**config.mk**
```make
export PLATFORM = asap7
export DESIGN_NAME = izh_neuron_bank
export DESIGN_NICKNAME = d
export VERILOG_FILES = /design/src/rtl/izh_neuron_bank.sv
export SDC_FILE = /design/constraint.sdc
export NUM_CORES = 2
export LEC_CHECK = 0
export BUFFER_PORTS_ARGS = -buffer_cell BUFx2_ASAP7_75t_R
export CAP_MARGIN = 10
export CORE_UTILIZATION = 45
export CORNER = BC
export CTS_CLUSTER_DIAMETER = 8
export DETAILED_ROUTE_END_ITERATION = 8
export SKIP_LAST_GASP = 1
export SYNTH_ARGS = -nofsm -noshare
export SYNTH_HDL_FRONTEND = slang
export SYNTH_SLANG_ARGS = --single-unit
```
**constraint.sdc**
```tcl
# times in ps, capacitances in fF
create_clock -name clk -period 2370 [get_ports clk]
set_clock_uncertainty 10 [all_clocks]
set_input_delay 355.5 -clock clk [delete_from_list [all_inputs] [get_ports clk]]
set_output_delay 355.5 -clock clk [all_outputs]
set_load 2 [all_outputs]
```
**src/rtl/izh_neuron_bank.sv**
```systemverilog
// izh_neuron_bank: time-multiplexed Izhikevich v/u update engine.
// Optional refractory counters are enabled with `define REFRACTORY_EN.
module izh_neuron_bank #(
  parameter int N_NEURONS = 16,
  parameter int IDX_W     = $clog2(N_NEURONS),
  parameter int W         = 17,
  parameter int F         = 8,
  parameter int A         = 5,
  parameter int B         = 51,
  parameter int C         = -16640,
  parameter int D         = 512,
  parameter int VPEAK     = 7680,
  parameter int U_INIT    = -3328
`ifdef REFRACTORY_EN
  ,
  parameter int REFRAC    = 2
`endif
) (
  input  logic             clk,
  input  logic             reset,
  input  logic             step_start,
  output logic             busy,
  output logic             step_done,
  output logic [IDX_W-1:0] cur_idx,
  input  logic [W-1:0]     cur_in,
  input  logic             cur_valid,
  output logic             spike_valid,
  output logic [IDX_W-1:0] spike_idx,
  input  logic [IDX_W-1:0] rd_idx,
  output logic [W-1:0]     rd_v,
  output logic [W-1:0]     rd_u
);

  localparam int XW = 2 * W;

  typedef logic signed [W-1:0]  st_t;
  typedef logic signed [XW-1:0] wd_t;

  localparam logic [IDX_W-1:0] LAST = IDX_W'(N_NEURONS - 1);

  localparam st_t C_S     = st_t'(C);
  localparam st_t U_S     = st_t'(U_INIT);
  localparam st_t VPEAK_S = st_t'(VPEAK);

  localparam wd_t K10  = wd_t'(10);
  localparam wd_t K5   = wd_t'(5);
  localparam wd_t K140 = wd_t'(140 <<< F);
  localparam wd_t KA   = wd_t'(A);
  localparam wd_t KB   = wd_t'(B);
  localparam wd_t KD   = wd_t'(D);
  localparam wd_t MAXV = wd_t'((1 <<< (W - 1)) - 1);
  localparam wd_t MINV = wd_t'(-(1 <<< (W - 1)));

  typedef enum logic [1:0] {
    IDLE,
    RUN,
    DONE
  } state_t;

  state_t           state_q, state_d;
  logic [IDX_W-1:0] idx_q, idx_d;
  logic             we;

  st_t v_q [N_NEURONS];
  st_t u_q [N_NEURONS];

  logic             done_q;
  logic             spk_q;
  logic [IDX_W-1:0] spk_idx_q;
  st_t              rd_v_q;
  st_t              rd_u_q;

  wd_t v_x, u_x, c_x;
  wd_t vv, dv, bv;
  st_t vn, un, ub;
  logic fire;
  logic refr;

  function automatic wd_t sext(input st_t x);
    return {{W{x[W-1]}}, x};
  endfunction

  function automatic st_t sat(input wd_t x);
    if (x > MAXV) return MAXV[W-1:0];
    if (x < MINV) return MINV[W-1:0];
    return x[W-1:0];
  endfunction

`ifdef REFRACTORY_EN
  localparam int RCW = $clog2(REFRAC + 1);

  logic [RCW-1:0] rc_q [N_NEURONS];

  assign refr = (rc_q[idx_q] != '0);

  // Refractory countdown for the neuron being updated
  always_ff @(posedge clk) begin
    if (reset) begin
      for (int i = 0; i < N_NEURONS; i++) begin
        rc_q[i] <= '0;
      end
    end else if (we) begin
      if (fire) begin
        rc_q[idx_q] <= RCW'(REFRAC);
      end else if (refr) begin
        rc_q[idx_q] <= rc_q[idx_q] - 1'b1;
      end
    end
  end
`else
  assign refr = 1'b0;
`endif

  // Euler step for the currently selected neuron
  always_comb begin
    v_x  = sext(v_q[idx_q]);
    u_x  = sext(u_q[idx_q]);
    c_x  = refr ? '0 : sext(cur_in);
    vv   = (v_x * v_x) >>> F;
    dv   = ((vv * K10) >>> F) + (K5 * v_x) + K140 - u_x + c_x;
    vn   = sat(v_x + dv);
    bv   = (KB * v_x) >>> F;
    un   = sat(u_x + ((KA * (bv - u_x)) >>> F));
    ub   = sat(sext(un) + KD);
    fire = !refr && (vn >= VPEAK_S);
  end

  // Sweep FSM state and neuron index register
  always_ff @(posedge clk) begin
    if (reset) begin
      state_q <= IDLE;
      idx_q   <= '0;
    end else begin
      state_q <= state_d;
      idx_q   <= idx_d;
    end
  end

  // Sweep sequencing; RUN advances only on valid current
  always_comb begin
    state_d = state_q;
    idx_d   = idx_q;
    we      = 1'b0;
    unique case (state_q)
      IDLE: begin
        if (step_start) begin
          state_d = RUN;
          idx_d   = '0;
        end
      end
      RUN: begin
        if (cur_valid) begin
          we = 1'b1;
          if (idx_q == LAST) begin
            state_d = DONE;
            idx_d   = '0;
          end else begin
            idx_d = idx_q + 1'b1;
          end
        end
      end
      DONE: begin
        state_d = IDLE;
      end
      default: begin
        state_d = IDLE;
      end
    endcase
  end

  // Neuron state array write-back
  always_ff @(posedge clk) begin
    if (reset) begin
      for (int i = 0; i < N_NEURONS; i++) begin
        v_q[i] <= C_S;
        u_q[i] <= U_S;
      end
    end else if (we) begin
      v_q[idx_q] <= fire ? C_S : vn;
      u_q[idx_q] <= fire ? ub : un;
    end
  end

  // Registered completion, spike and readback outputs
  always_ff @(posedge clk) begin
    if (reset) begin
      done_q    <= 1'b0;
      spk_q     <= 1'b0;
      spk_idx_q <= '0;
      rd_v_q    <= C_S;
      rd_u_q    <= U_S;
    end else begin
      done_q <= (state_q == DONE);
      spk_q  <= we && fire;
      if (we && fire) begin
        spk_idx_q <= idx_q;
      end
      rd_v_q <= v_q[rd_idx];
      rd_u_q <= u_q[rd_idx];
    end
  end

  assign busy        = (state_q != IDLE);
  assign step_done   = done_q;
  assign cur_idx     = idx_q;
  assign spike_valid = spk_q;
  assign spike_idx   = spk_idx_q;
  assign rd_v        = rd_v_q;
  assign rd_u        = rd_u_q;

endmodule

```
==> impl_metrics.json <==
{
  "status": "completed",
  "grt_first_pass_wirelength_um": 32200,
  "slew_headroom_pct": 5.94,
  "required_ps": 2432,
  "synth_common_cells": "878 x INVx1, 636 x NAND2x1, 594 x DFFHQNx1, 530 x OA21x2, 528 x OA211x2",
  "globalplace.congestion": 0.589,
  "cts-resized-gates": 0,
  "cts_sinks": 594,
  "ctsHoldBuffers": 0,
  "clock_latency_ps": 82,
  "syn_nets": 7150,
  "synth_top_area_cell": "DFFHQNx1",
  "dr_wl_m4_um": 2680,
  "route.m3.wl_um": 10900,
  "worst_pin_slew_ps": 301,
  "gr-total-overflow": 0,
  "post-route-period-util_pct": 87.4,
  "drive_gt1_share_pct": 36.3,
  "multi_input_area_um2": 546,
  "grt_pass1_vias": 52900,
  "antenna-diode-count": 0,
  "track_usage_pct": 13.3,
  "cp_max_fo": 82,
  "initial_core_util_pct": 45.3,
  "via_per_inst": 8.86,
  "whs_ps": 33.1,
  "die_x_um": 44.1,
  "synth_warnings": 1,
  "drt_iter0_markers": 1649,
  "firstDrtPassIters": 5,
  "rows": 155,
  "portBuffers": 69,
  "crit_arrival_ps": 2134,
  "crit_type": "flop to flop",
  "synth_most_common_cell": "INVx1",
  "hpwl_um": 13900,
  "cts_root_buf": "BUFx8",
  "cp_common_cell": "MAJx2",
  "fill_cells": 9032,
  "synthArstFlopShare_pct": 0,
  "synth_area_leaders": "DFFHQNx1 22%, XNOR2x2 7.9%, OA211x2 7.7%, FAx1 7.0%, NAND2x1 7.0%",
  "ioPinCount": 70,
  "setup_tns_ps": 0,
  "cts_buffers": 41,
  "synth.distinct_cells": 50,
  "drc_errors": 0,
  "yosysSeqAreaShare_pct": 21.7,
  "max_freq_ghz": 0.483,
  "max_stage_delay_ps": 84,
  "areaGrowthSynthToFinish_pct": 0.756,
  "synth_flop_cell": "DFFHQNx1",
  "crit_path_start_kind": "flop",
  "route.top_layer_used": "M5",
  "routedWlPerCell_um": 3.24,
  "fin_crit_ps": 2071,
  "h-tree-depth": 2,
  "cts_buffer_depth": 3,
  "slew_violations": 0,
  "hp-class": "flop to flop",
  "cts_tree": "built",
  "post_cts.repair.setup_buffers": 0,
  "grt_max_degree": 128,
  "syn_area_per_cell_um2": 0.116,
  "setup_violations": 0,
  "routed_wl_um": 22500,
  "rsz0062_at_grt": "false",
  "syn_inst": 6850,
  "final_hold_viol_count": 0,
  "synth_area_um2": 797,
  "vias": 61500,
  "ys_ff_latch": 594,
  "dieArea_mm2": 0.00194,
  "nNetsFinal": 6821,
  "fp.dieH_um": 44.1,
  "wl_m2_um": 8520,
  "endpoint_kind": "flop",
  "path_clk_slew_ps": 16,
  "core-area_mm2": 0.00176,
  "cap_violations": 0,
  "ant_nets": 0,
  "crit_slowest_cell": "INVx2",
  "regArea_um2": 173,
  "synth_top_area_share_pct": 21.7
}
==> critical path, delay by kind of cell (launching register included) <==
kind	cells	cell delay [ps]
adders and majority gates	25	739
buffers and inverters	15	368
AOI/OAI and AO/OA	13	309
and+or+nand+nor	10	274
xor gates and xnor gates	5	150
DFF	1	74
==> metrics by stage <==
step	setup slack, ps	instances	utilization [%]	instance area [um^2]
2_1_floorplan	490	6850	-	797
3_3_place_gp	359	6866	44.5	782
3_5_place_dp	347	6866	44.5	782
4_1_cts	342	6940	45.7	803
5_1_grt	240	6940	45.7	803
6_report	299	6940	45.7	803
==> layout make-up <==
class,instances,area share [%]
Sequential cell,594,21.6
Clock inverter,26,0.830
Multi-Input combinational cell,4861,68.1
Clock buffer,48,1.77
Inverter,882,4.83
Timing Repair Buffer,141,1.51
Tap cell,388,1.41
==> kinds of logic after synthesis <==
kind of cell    synth area share [%]
simple gates                    22.3
compound gates                  26.8
buf+inv                         9.71
flops                           21.7
xor+xnor                        9.88
fa+ha+maj                       9.56
==> final timing paths <==
| check | startpoint | cells after the start | slack (ps) | endpoint |
|---|---|---|---|---|
| worst min register to register | u_q[0][1] | 2 | 33 | u_q[0][1] |
| worst min-delay path | u_q[0][1] | 2 | 33 | u_q[0][1] |
| worst max-delay path | flop | 68 | 299 | u_q[5][13] |
| worst max register to register | flop | 68 | 299 | u_q[5][13] |
==> layer usage <==
| metal | vias to the layer above | GRT usage, % |
|---|---|---|
| M7 | - | 0 |
| M6 | 0 | 0 |
| M5 | 0 | 1.34 |
| M4 | 266 | 3.07 |
| M3 | 4169 | 27.6 |
| M2 | 35300 | 32.7 |
| M1 | 21700 | - |
==> sequential cells by signal, indices dropped and copies added, names as in the netlist, named ones only <==
name	cells
rd_u	17
state_q	2
v_q	272
u_q	272
cur_idx	4
step_done	1
spike_valid	1
spike_idx	4
rd_v	17
==> cells in the final DEF (no fill, tap or decap), types with 6 or more instances in the layout <==
master,instances
OA31x2,19
OA22x2,11
XNOR2x2,393
AO31x2,8
MAJx2,153
AND3x1,243
BUFx16f,36
AO22x1,24
OR3x1,487
INVx2,7
INVx3,6
OR2x2,82
AND2x2,302
BUFx6f,11
NAND2x1,632
NOR3x1,9
INVx1,872
AOI21x1,101
NAND3x1,15
OA33x2,10
OR5x1,9
AND4x1,20
XOR2x2,98
AND5x1,14
AO21x1,417
OA21x2,530
NOR2x1,153
AOI22x1,10
AOI211x1,10
FAx1,275
AO221x1,13
DFFHQNx1,591
BUFx3,63
AO32x1,24
BUFx2,66
OA211x2,528
BUFx8,6
OR4x1,20
OAI21x1,224
Power is left out: the tool's default activity adds up to more than one toggle a clock period on the data nets, which glitch-free logic cannot reach.
